File: config.mk
export PLATFORM = asap7
export DESIGN_NAME = irq_dispatch
export DESIGN_NICKNAME = d
export VERILOG_FILES = /design/src/rtl/irq_dispatch_pkg.sv /design/src/rtl/irq_onehot_to_bin.sv /design/src/rtl/irq_dispatch.sv
export SDC_FILE = /design/constraint.sdc
export NUM_CORES = 1
export LEC_CHECK = 0
export ABC_AREA = 1
export BUFFER_PORTS_ARGS = -buffer_cell BUFx2_ASAP7_75t_R
export CORE_UTILIZATION = 32
export CORNER = TC
export DETAILED_ROUTE_END_ITERATION = 10
export PLACE_DENSITY = 0.49
export SYNTH_ARGS = -nofsm -noshare
export SYNTH_HDL_FRONTEND = slang
export SYNTH_SLANG_ARGS = --single-unit
File: constraint.sdc
# times in ps, capacitances in fF
create_clock -name clk -period 490 [get_ports clk]
set_clock_uncertainty 15 [all_clocks]
set_input_delay 98 -clock clk [delete_from_list [all_inputs] [get_ports clk]]
set_output_delay 98 -clock clk [all_outputs]
set_load 5 [all_outputs]
File: src/rtl/irq_dispatch_pkg.sv
// Shared CP0 interrupt definitions.
// Holds the interrupt line count, the interrupt ID width, the default
// edge/level selection and the dispatch FSM state encoding.
package irq_dispatch_pkg;

   localparam int unsigned IRQ_N    = 8;
   localparam int unsigned IRQ_ID_W = 3;

   // 1 = rising-edge triggered (latched), 0 = level triggered
   localparam logic [IRQ_N-1:0] IRQ_EDGE_MASK_DEFAULT = 8'hFF;

   typedef enum logic [1:0] {
      IDLE    = 2'd0,
      REQ     = 2'd1,
      SERVICE = 2'd2
   } irq_state_e;

endpackage

File: src/rtl/irq_onehot_to_bin.sv
// One-hot to binary decoder for the interrupt grant vector.
// Ports:
//   onehot : one-hot (or all-zero) grant vector
//   bin    : binary index of the set bit, 0 when onehot is all-zero
module irq_onehot_to_bin
   import irq_dispatch_pkg::*;
(
   input  logic [IRQ_N-1:0]    onehot,
   output logic [IRQ_ID_W-1:0] bin
);

   // OR of the indices of all set bits; exact for a one-hot input.
   always_comb begin
      bin = '0;
      for (int i = 0; i < IRQ_N; i++) begin
         if (onehot[i]) begin
            bin = bin | IRQ_ID_W'(i);
         end
      end
   end

endmodule

File: src/rtl/irq_dispatch.sv
// CP0 interrupt dispatcher.
// Synchronises eight device interrupt lines, latches them into a pending
// register, masks them with Status.IM/IE, picks the highest-priority line
// (bit 7 highest) and runs a request/ack/EOI handshake with CP0.
// Ports:
//   clk, rst_n   : clock, asynchronous active-low reset
//   irq_in       : raw device interrupt lines (asynchronous)
//   irq_mask     : Status.IM, 1 = line enabled
//   irq_ie       : Status.IE global enable
//   irq_ack      : CP0 took the exception for the current request
//   irq_eoi      : handler finished (ERET)
//   irq_req      : request to CP0 (REQ state)
//   irq_id       : binary ID of requested / in-service line
//   irq_onehot   : one-hot grant of requested / in-service line
//   irq_pending  : pending lines before masking (Cause.IP)
//   irq_busy     : handler in service (SERVICE state)
module irq_dispatch
   import irq_dispatch_pkg::*;
#(
   parameter int unsigned      N_IRQ     = IRQ_N,
   parameter int unsigned      ID_W      = IRQ_ID_W,
   parameter logic [N_IRQ-1:0] EDGE_MASK = IRQ_EDGE_MASK_DEFAULT
) (
   input  logic             clk,
   input  logic             rst_n,
   input  logic [N_IRQ-1:0] irq_in,
   input  logic [N_IRQ-1:0] irq_mask,
   input  logic             irq_ie,
   input  logic             irq_ack,
   input  logic             irq_eoi,
   output logic             irq_req,
   output logic [ID_W-1:0]  irq_id,
   output logic [N_IRQ-1:0] irq_onehot,
   output logic [N_IRQ-1:0] irq_pending,
   output logic             irq_busy
);

   logic [N_IRQ-1:0] sync1_q, sync2_q, sync3_q;
   logic [N_IRQ-1:0] pend_q, pend_d;
   logic [N_IRQ-1:0] grant_q, grant_d;
   logic [ID_W-1:0]  id_q, id_d;
   irq_state_e       state_q, state_d;

   logic [N_IRQ-1:0] elig;
   logic [N_IRQ-1:0] gnt;
   logic [ID_W-1:0]  gnt_id;
   logic [N_IRQ-1:0] clr;
   logic             found;

   assign elig = pend_q & irq_mask & {N_IRQ{irq_ie}};

   // First set bit scanning down from the MSB.
   always_comb begin
      gnt   = '0;
      found = 1'b0;
      for (int i = N_IRQ - 1; i >= 0; i--) begin
         if (elig[i] && !found) begin
            gnt[i] = 1'b1;
            found  = 1'b1;
         end
      end
   end

   irq_onehot_to_bin u_dec (
      .onehot (gnt),
      .bin    (gnt_id)
   );

   always_comb begin
      state_d = state_q;
      grant_d = grant_q;
      id_d    = id_q;
      clr     = '0;
      unique case (state_q)
         IDLE: begin
            if (|elig) begin
               grant_d = gnt;
               id_d    = gnt_id;
               state_d = REQ;
            end
         end
         REQ: begin
            // Grant frozen here; ack wins over a simultaneous eoi.
            if (irq_ack) begin
               clr     = grant_q & EDGE_MASK;
               state_d = SERVICE;
            end
         end
         SERVICE: begin
            if (irq_eoi) begin
               grant_d = '0;
               id_d    = '0;
               state_d = IDLE;
            end
         end
         default: begin
            grant_d = '0;
            id_d    = '0;
            state_d = IDLE;
         end
      endcase
   end

   // Edge lines: a new edge beats a same-cycle ack clear. Level lines track s2.
   assign pend_d = (EDGE_MASK & ((pend_q & ~clr) | (sync2_q & ~sync3_q)))
                 | (~EDGE_MASK & sync2_q);

   always_ff @(posedge clk or negedge rst_n) begin
      if (!rst_n) begin
         sync1_q <= '0;
         sync2_q <= '0;
         sync3_q <= '0;
         pend_q  <= '0;
         grant_q <= '0;
         id_q    <= '0;
         state_q <= IDLE;
      end else begin
         sync1_q <= irq_in;
         sync2_q <= sync1_q;
         sync3_q <= sync2_q;
         pend_q  <= pend_d;
         grant_q <= grant_d;
         id_q    <= id_d;
         state_q <= state_d;
      end
   end

   assign irq_req     = (state_q == REQ);
   assign irq_busy    = (state_q == SERVICE);
   assign irq_onehot  = grant_q;
   assign irq_id      = id_q;
   assign irq_pending = pend_q;

endmodule

==> results of run 1 <==
[final timing paths]
path / start / endpoint / slack [ps] / depth (start not counted)
setup / recovery: state_q[1] / irq_req / 167 / 3
hold / removal: irq_in[0] / sync1_q[0] / 21 / 1
setup reg to reg: state_q[1] / irq_onehot[4] / 204 / 7
hold reg to reg: sync1_q[3] / sync2_q[3] / 27 / 1
max in group asynchronous: rst_n / irq_onehot[4] / 357 / 1
min in group asynchronous: rst_n / state_q[1] / 59 / 1
[final cells by class]
type                            count  share of cell area
Clock buffer                        8              0.0257
Tap cell                           68              0.0554
Timing Repair Buffer               41              0.0836
Multi-Input combinational cell     81               0.238
Tie cell                           45              0.0550
Sequential cell                    45               0.477
Inverter                           52              0.0652
[stage by stage]
stage | power (mW) | setup slack, ps | cells | area [um^2]
floorplan | 0.253 | 192 | 224 | 30.0
global placement | 0.288 | 154 | 332 | 34.8
detailed placement | 0.288 | 150 | 332 | 34.8
CTS | 0.353 | 166 | 340 | 35.8
global route | 0.364 | 156 | 340 | 35.8
finish | 0.348 | 167 | 340 | 35.8
[sequential cells by signal (all words and copies together), names as in the netlist]
| register | cells |
|---|---|
| irq_onehot | 8 |
| state_q | 2 |
| irq_id | 3 |
| sync2_q | 8 |
| sync1_q | 8 |
| irq_pending | 8 |
| sync3_q | 8 |
[kinds of logic after synthesis]
kind of cell	synth area share
buffers and inverters	0.0882
flip-flops	0.607
AO/OA/AOI/OAI	0.132
AND/OR/NAND/NOR	0.171
other	0.00156
[cells in the final DEF (no fill, tap or decap)]
cell type / count
AND2x2: 2
AND2x4: 1
AND3x1: 3
AO21x1: 8
AOI21x1: 3
BUFx10: 1
BUFx2: 46
BUFx8: 2
DFFASRHQNx1: 45
INVx1: 49
INVx2: 2
INVx3: 1
NAND2x1: 14
NAND2x2: 2
NAND3x1: 1
NAND3x2: 1
NOR2x1: 10
NOR2x2: 4
NOR3x1: 1
OA21x2: 9
OAI21x1: 15
OR3x1: 6
OR4x1: 1
TIEHIx1: 45
[power by group]
part           switching, mW  internal [mW]
combinational         0.0977         0.0516
clock                 0.0337         0.0326
sequential            0.0166          0.116
total                  0.148          0.200
[metal layers]
layer | global-route usage | vias to the layer above
M4 | 0.0262 | 22
M2 | 0.103 | 918
M1 | - | 670
M6 | 0 | 0
M3 | 0.0906 | 72
M7 | 0 | -
M5 | 0.0152 | 0
==> impl_metrics.env, run 1 <==
export IMPL_status="completed"
export IMPL_synth_top_area_cell="DFFASRHQNx1"
export IMPL_clkSinkCount=45
export IMPL_ios=42
export IMPL_port_buffer_count=41
export IMPL_power_per_cell_area_nw_per_um2=9740
export IMPL_yosys_area_top_type_share=0.607
export IMPL_hold_class="primary input to flip-flop"
export IMPL_fin_util=0.417
export IMPL_path_clk_slew_ps=40
export IMPL_seqCellArea_um2=17.1
export IMPL_synth_common_cells="INVx1, DFFASRHQNx1, OAI21x1, NAND2x1, NOR2x1"
export IMPL_vdd_drop_max_uv=2700
export IMPL_root_buffer="BUFx2"
export IMPL_drt_total_wl_um=460
export IMPL_m2_length_um=182
export IMPL_dieHeight_um=11.4
export IMPL_arrival_ps=210
export IMPL_post_route_drc_count=0
export IMPL_vias=1682
export IMPL_synthFlopType="DFFASRHQNx1"
export IMPL_cts_tree="built"
export IMPL_fin_crit_sh=0.658
export IMPL_async_flop_share=1.00
export IMPL_clk_latency_ps=56
export IMPL_cp_buffers_inverters=2
export IMPL_initial_core_util=0.328
export IMPL_ant_nets=0
export IMPL_whs_ps=20.5
export IMPL_hpwl_um=354
export IMPL_die_x_um=11.4
export IMPL_cp_required_ps=377
export IMPL_ctsHtreeMaxLevel=2
export IMPL_grt_pass1_vias=1691
export IMPL_maxCapViolations=0
export IMPL_yosysWarnings=1
export IMPL_cts_setup_buffers=0
export IMPL_setup_viol=0
export IMPL_grt_usage=0.0477
export IMPL_setup_worst_path_start_class="flip-flop"
export IMPL_grt_max_degree=46
export IMPL_ys_ff_latch=45
export IMPL_num_fill_cells=479
export IMPL_ctsResizeCount=0
export IMPL_cts_buffer_depth=2
export IMPL_top_layer="M5"
export IMPL_cp_top_family="flip-flops"
export IMPL_wl_m3_um=211
export IMPL_crit_fanout=5
export IMPL_max_slew_worst_pin_slew_ps=198
export IMPL_yosysMostFrequentCell="INVx1"
export IMPL_report_final_slew_viol_count=0
export IMPL_synth_avg_cell_area_um2=0.156
export IMPL_synthCells=180
export IMPL_leakage_nw=22.0
export IMPL_drive_above_1_share=0.261
export IMPL_slew_headroom=0.381
export IMPL_hold_violations=0
export IMPL_nets=292
export IMPL_setup_tns_ps=0
export IMPL_synth_cell_type_count=22
export IMPL_area_growth_pct=27.3
export IMPL_worstSetupPathType="flip-flop to primary output"
export IMPL_critPathMaxStageDelay_ps=83
export IMPL_routabilityCongestion=0.509
export IMPL_rsz0062_at_grt="false"
export IMPL_cts_buffers=5
export IMPL_syn_area_um2=28.1
export IMPL_max_clock_freq_mhz=3100
export IMPL_grt_pass1_wl_um=761
export IMPL_drt_iter0_markers=29
export IMPL_antenna_cells=0
export IMPL_m4WireLength_um=47
export IMPL_overflow=0
export IMPL_synth_area_top_cells="DFFASRHQNx1, INVx1, OAI21x1"
export IMPL_rows=34
export IMPL_multi_input_area_um2=8.51
export IMPL_dieArea_um2=129
export IMPL_slowest_stage="DFFASRHQNx1"
export IMPL_path_cells="INVx1 -> NOR2x1 -> BUFx2"
export IMPL_holdBufCountCts=0
export IMPL_synth_seq_area_share=0.607
export IMPL_coreArea_um2=85.8
export IMPL_fin_crit_ps=323
export IMPL_vias_per_cell=4.95
export IMPL_first_pass_iters=2
export IMPL_cp_end_kind="primary output"
export IMPL_wl_per_cell_um=1.35
(Power assumes the default switching activity.)
==> run 2, diff against run 1 <==
PLACE_DENSITY = 0.5   (was 0.49)
clock period = 280 ps   (was 490 ps; I/O delays follow)
==> run 2 against run 1 <==
Global-route usage is 0.26 points higher. Non-clock buffer count is 28 higher. Die area stayed put. Count of clock-buffer cells in the layout is 2 lower. Sequential power is 74% higher. First-iteration DRC count is 31% higher. Highest routed layer unchanged. Critical path depth is 5 higher.
==> impl_metrics.env, run 2 (synthesis gave the netlist of run 1 again) <==
export IMPL_setup_viol=0
export IMPL_critPathMaxStageDelay_ps=71
export IMPL_worstSetupPathType="flip-flop to flip-flop"
export IMPL_layout_common_cells="BUFx2, INVx1, DFFASRHQNx1, TIEHIx1, OAI21x1"
export IMPL_report_final_slew_viol_count=0
export IMPL_grt_usage=0.0503
export IMPL_antenna_cells=0
export IMPL_max_clock_freq_mhz=3720
export IMPL_whs_path_depth=3
export IMPL_setup_worst_path_start_class="flip-flop"
export IMPL_cp_depth=8
export IMPL_fin_crit_ps=269
export IMPL_hold_violations=0
export IMPL_root_buffer="BUFx2"
export IMPL_dieArea_um2=129
export IMPL_dpl_cell_area_um2=35.6
export IMPL_cp_end_kind="flip-flop"
export IMPL_initial_core_util=0.328
export IMPL_clkSinkCount=45
export IMPL_nets=320
export IMPL_cts_tree="built"
export IMPL_cts_buffer_depth=2
export IMPL_grt_pass1_vias=1852
export IMPL_switching_share=0.438
export IMPL_cp_top_family="flip-flops"
export IMPL_cp_buffers_inverters=3
export IMPL_hold_class="primary input to flip-flop"
export IMPL_cp_required_ps=302
export IMPL_routabilityCongestion=0.522
export IMPL_arrival_ps=291
export IMPL_path_clk_slew_ps=43
export IMPL_combPwrFrac=0.463
export IMPL_seqPwrFrac=0.371
export IMPL_rsz0062_at_grt="false"
export IMPL_r2r_slack_ps=11
export IMPL_ios=42
export IMPL_status="completed"
export IMPL_final_common_cell="BUFx2"
export IMPL_power_switching_mw=0.273
export IMPL_fin_area_um2=38.1
export IMPL_hpwl_um=364
export IMPL_slew_headroom=0.743
export IMPL_clk_latency_ps=57
export IMPL_reg2reg_depth=8
export IMPL_first_pass_iters=2
export IMPL_overflow=0
export IMPL_crit_path_frequent_cell="OAI21x1"
export IMPL_coreArea_um2=85.8
export IMPL_power_per_cell_area_nw_per_um2=16300
export IMPL_drt_iter0_markers=38
export IMPL_vias=1827
export IMPL_fin_cells=368
export IMPL_port_buffer_count=41
export IMPL_wl_per_cell_um=1.35
export IMPL_fin_crit_sh=0.961
export IMPL_pwr_share_clk=0.166
export IMPL_num_fill_cells=495
export IMPL_maxCapViolations=0
export IMPL_vias_per_cell=4.96
export IMPL_drt_total_wl_um=498
export IMPL_ctsHtreeMaxLevel=2
export IMPL_dieHeight_um=11.4
export IMPL_post_route_drc_count=0
export IMPL_ant_nets=0
export IMPL_rows=34
export IMPL_grt_pass1_wl_um=801
export IMPL_area_growth_pct=35.5
export IMPL_leakage_nw=24.4
export IMPL_vdd_drop_max_uv=5410
export IMPL_die_x_um=11.4
export IMPL_max_slew_worst_pin_slew_ps=82.1
export IMPL_fin_util=0.444
export IMPL_drive_above_1_share=0.333
export IMPL_slowest_stage="DFFASRHQNx1"
export IMPL_grt_max_degree=46
export IMPL_path_cells="BUFx3 -> AND2x4 -> INVx2 -> NOR2x1 -> NAND2x1 -> OAI21x1 -> INVx3 -> OAI21x1"
export IMPL_whs_ps=3.90
export IMPL_p_int_mw=0.350
export IMPL_cts_buffers=5
export IMPL_crit_fanout=9
export IMPL_dp_cells=340
run 2: cell types whose count changed in the layout (fill, tap and decap cells not counted), sizes merged:
cell / delta
INV: +1
CKINVDC: +1
BUF: +26
run 2: final cells by class:
class / count / area, um^2 / share of cell area
Clock buffer: 6 / 0.569 / 0.0149
Tap cell: 68 / 1.98 / 0.0521
Tie cell: 45 / 1.97 / 0.0517
Sequential cell: 45 / 17.1 / 0.448
Clock inverter: 2 / 0.394 / 0.0103
Multi-Input combinational cell: 81 / 8.51 / 0.224
Timing Repair Buffer: 69 / 5.25 / 0.138
Inverter: 52 / 2.35 / 0.0616
run 2: through the flow:
step | power [mW] | TNS, ps | setup slack (ps)
after floorplan | 0.442 | 0 | 18.2
after global placement | 0.517 | 0 | 1.10
after detailed placement | 0.518 | -0.140 | -0.140
after CTS | 0.625 | 0 | 3.87
after global routing | 0.647 | 0 | 0.765
final | 0.623 | 0 | 10.9
run 2: routing by layer:
metal,wire length [um],vias up,share of wire,global-route usage
M7,0,-,0,0
M6,0,0,0,0
M5,22,0,0.044,0.0199
M4,37,26,0.074,0.0217
M3,249,66,0.50,0.105
M2,188,1009,0.38,0.0993
M1,-,726,-,-
run 2: power groups by stage:
stage                     combinational, mW  sequential [mW]  clock, mW
after detailed placement              0.279            0.239          0
after global placement                0.278            0.239          0
final                                 0.288            0.231      0.104
after floorplan                       0.208            0.235          0
after global routing                  0.303            0.234      0.110
after CTS                             0.288            0.231      0.106
run 2: final timing paths:
| kind | start | endpoint |
|---|---|---|
| worst min register to register | sync1_q[1] | sync2_q[1] |
| worst max register to register | state_q[1] | irq_onehot[5] |
| min in group asynchronous | rst_n | irq_id[2] |
| worst min-delay path | irq_ack | state_q[0] |
| max in group asynchronous | rst_n | irq_onehot[5] |
| worst max-delay path | state_q[1] | irq_onehot[5] |
run 2: timing repair:
item,4_1_cts,5_1_grt
endpoints found under the setup margin,1,2
resized for setup,0,1
hold buffers,17,0
endpoints found under the hold margin,53,0
setup buffers,1,2
run 2: worst reg2reg max path: stages, from the launching register on:
cell	delay, ps
DFFASRHQNx1	71
BUFx3	26
AND2x4	27
INVx2	12
NOR2x1	17
NAND2x1	18
OAI21x1	23
INVx3	23
OAI21x1	18
==> run 3, diff against run 2 <==
CELL_PAD_IN_SITES_DETAIL_PLACEMENT = 0   (was unset)
CELL_PAD_IN_SITES_GLOBAL_PLACEMENT = 1   (was unset)
PLACE_DENSITY = 0.6   (was 0.5)
REMOVE_ABC_BUFFERS = 1   (was unset)
==> run 3 against run 2 <==
Global-route usage hardly changed. Worst setup slack worse by 0.17 ps. Combinational power hardly changed. Cell area is 0.73% lower. Non-clock buffer count stayed put. Flip-flop and latch count stayed put. Register-to-register slack better by 2 ps. Maximum frequency hardly changed. Cell count stayed put. Worst hold slack worse by 2.6 ps. Largest cell class unchanged. Largest power group unchanged. Highest routed layer unchanged.
==> impl_metrics.env, run 3 (synthesis gave the netlist of run 1 again) <==
export IMPL_power_total_mw=0.614
export IMPL_dpl_cell_area_um2=35.7
export IMPL_coreArea_um2=85.8
export IMPL_vdd_drop_max_uv=4380
export IMPL_rsz0062_at_grt="false"
export IMPL_seqPwrFrac=0.375
export IMPL_fin_area_um2=37.8
export IMPL_drt_total_wl_um=495
export IMPL_p_int_mw=0.347
export IMPL_wl_m3_um=230
export IMPL_max_slew_worst_pin_slew_ps=88.6
export IMPL_report_final_slew_viol_count=0
export IMPL_grt_max_degree=28
export IMPL_routabilityCongestion=0.509
export IMPL_grt_pass1_vias=1728
export IMPL_pre_cts_ws_ps=1.09
export IMPL_max_clock_freq_mhz=3710
export IMPL_whs_ps=1.31
export IMPL_worstSetupPathType="flip-flop to primary output"
export IMPL_cp_top_family="flip-flops"
export IMPL_slew_headroom=0.723
export IMPL_r2r_slack_ps=13
export IMPL_clkSinkCount=45
export IMPL_hold_violations=0
export IMPL_status="completed"
export IMPL_dieHeight_um=11.4
export IMPL_m4WireLength_um=38
export IMPL_fin_crit_ps=269
export IMPL_slowest_stage="DFFASRHQNx1"
export IMPL_cp_buffers_inverters=2
export IMPL_first_pass_iters=3
export IMPL_top_layer="M5"
export IMPL_fin_util=0.441
export IMPL_setup_viol=0
export IMPL_area_growth_pct=34.6
export IMPL_m2_length_um=201
export IMPL_nets=320
export IMPL_power_per_cell_area_nw_per_um2=16200
export IMPL_path_clk_slew_ps=41
export IMPL_reg2reg_from="state_q[1]"
export IMPL_ant_nets=0
export IMPL_setup_tns_ps=0
export IMPL_layout_setup_ws_ps=10.7
export IMPL_crit_fanout=4
export IMPL_root_buffer="BUFx2"
export IMPL_path_cells="INVx2 -> NOR2x1 -> BUFx2"
export IMPL_die_x_um=11.4
export IMPL_r2r_end="irq_onehot[4]"
export IMPL_pwr_share_clk=0.156
export IMPL_post_route_drc_count=0
export IMPL_reg2reg_depth=8
export IMPL_cts_buffer_depth=2
export IMPL_setup_worst_path_start_class="flip-flop"
export IMPL_port_buffer_count=41
export IMPL_clk_latency_ps=56
export IMPL_overflow=0
export IMPL_ios=42
export IMPL_fin_crit_sh=0.962
export IMPL_vias=1775
export IMPL_rows=34
export IMPL_dp_cells=341
export IMPL_hpwl_um=373
export IMPL_cts_tree="built"
export IMPL_ctsHtreeMaxLevel=2
export IMPL_drive_above_1_share=0.333
export IMPL_arrival_ps=198
export IMPL_initial_core_util=0.328
export IMPL_switching_share=0.435
export IMPL_combPwrFrac=0.469
export IMPL_final_common_cell="BUFx2"
export IMPL_critPathMaxStageDelay_ps=83
export IMPL_cp_end_kind="primary output"
export IMPL_leakage_nw=24.2
export IMPL_antenna_cells=0
export IMPL_power_switching_mw=0.267
export IMPL_grt_pass1_wl_um=791
export IMPL_layout_common_cells="BUFx2, INVx1, DFFASRHQNx1, TIEHIx1, OAI21x1"
export IMPL_maxCapViolations=0
export IMPL_wl_per_cell_um=1.35
export IMPL_vias_per_cell=4.82
export IMPL_fin_cells=368
export IMPL_cp_required_ps=209
export IMPL_grt_usage=0.0503
export IMPL_drt_iter0_markers=27
export IMPL_cts_buffers=5
export IMPL_dieArea_um2=129
export IMPL_hold_class="primary input to asynchronous set/reset pin"
-- run 3: cell types whose count changed in the layout (fill, tap and decap cells not counted) --
cell and change:
CKINVDCx5p33 -1, BUFx2 +1, BUFx8 +1, BUFx10 -1
-- run 3: worst max path at each step --
stage          startpoint             to  slack, ps  cells after the start
2_1_floorplan  state_q[1]  irq_onehot[1]         18                      7
3_3_place_gp       irq_ie  irq_onehot[2]          3                      8
3_5_place_dp       irq_ie  irq_onehot[2]          1                      8
4_1_cts        state_q[0]       irq_busy          4                      3
5_1_grt        state_q[0]       irq_busy          2                      3
6_report       state_q[0]       irq_busy         11                      3
-- run 3: per-layer routing --
metal / track usage / vias to the layer above
M2: 0.109 / 957
M6: 0 / 0
M3: 0.0958 / 67
M7: 0 / -
M5: 0.0199 / 0
M4: 0.0233 / 25
M1: - / 726
-- run 3: layout make-up --
type	instances	area (um^2)
fill	491	48.0
sequential	45	17.1
multi-input combinational	81	8.51
timing repair buffer	69	5.25
inverter	52	2.35
tap	68	1.98
tie	45	1.97
clock buffer	7	0.612
clock inverter	1	0.0729
-- run 3: power groups by stage --
stage	sequential (mW)	clock [mW]	combinational, mW
finish	0.231	0.0956	0.288
detailed placement	0.239	0	0.280
global placement	0.239	0	0.280
CTS	0.231	0.0990	0.289
floorplan	0.235	0	0.206
global route	0.233	0.104	0.303
-- run 3: timing repair --
item	CTS	global route
endpoints found under the hold margin	26	0
setup buffers	1	1
gates resized for setup	0	1
endpoints found under the setup margin	1	2
hold buffers	17	0
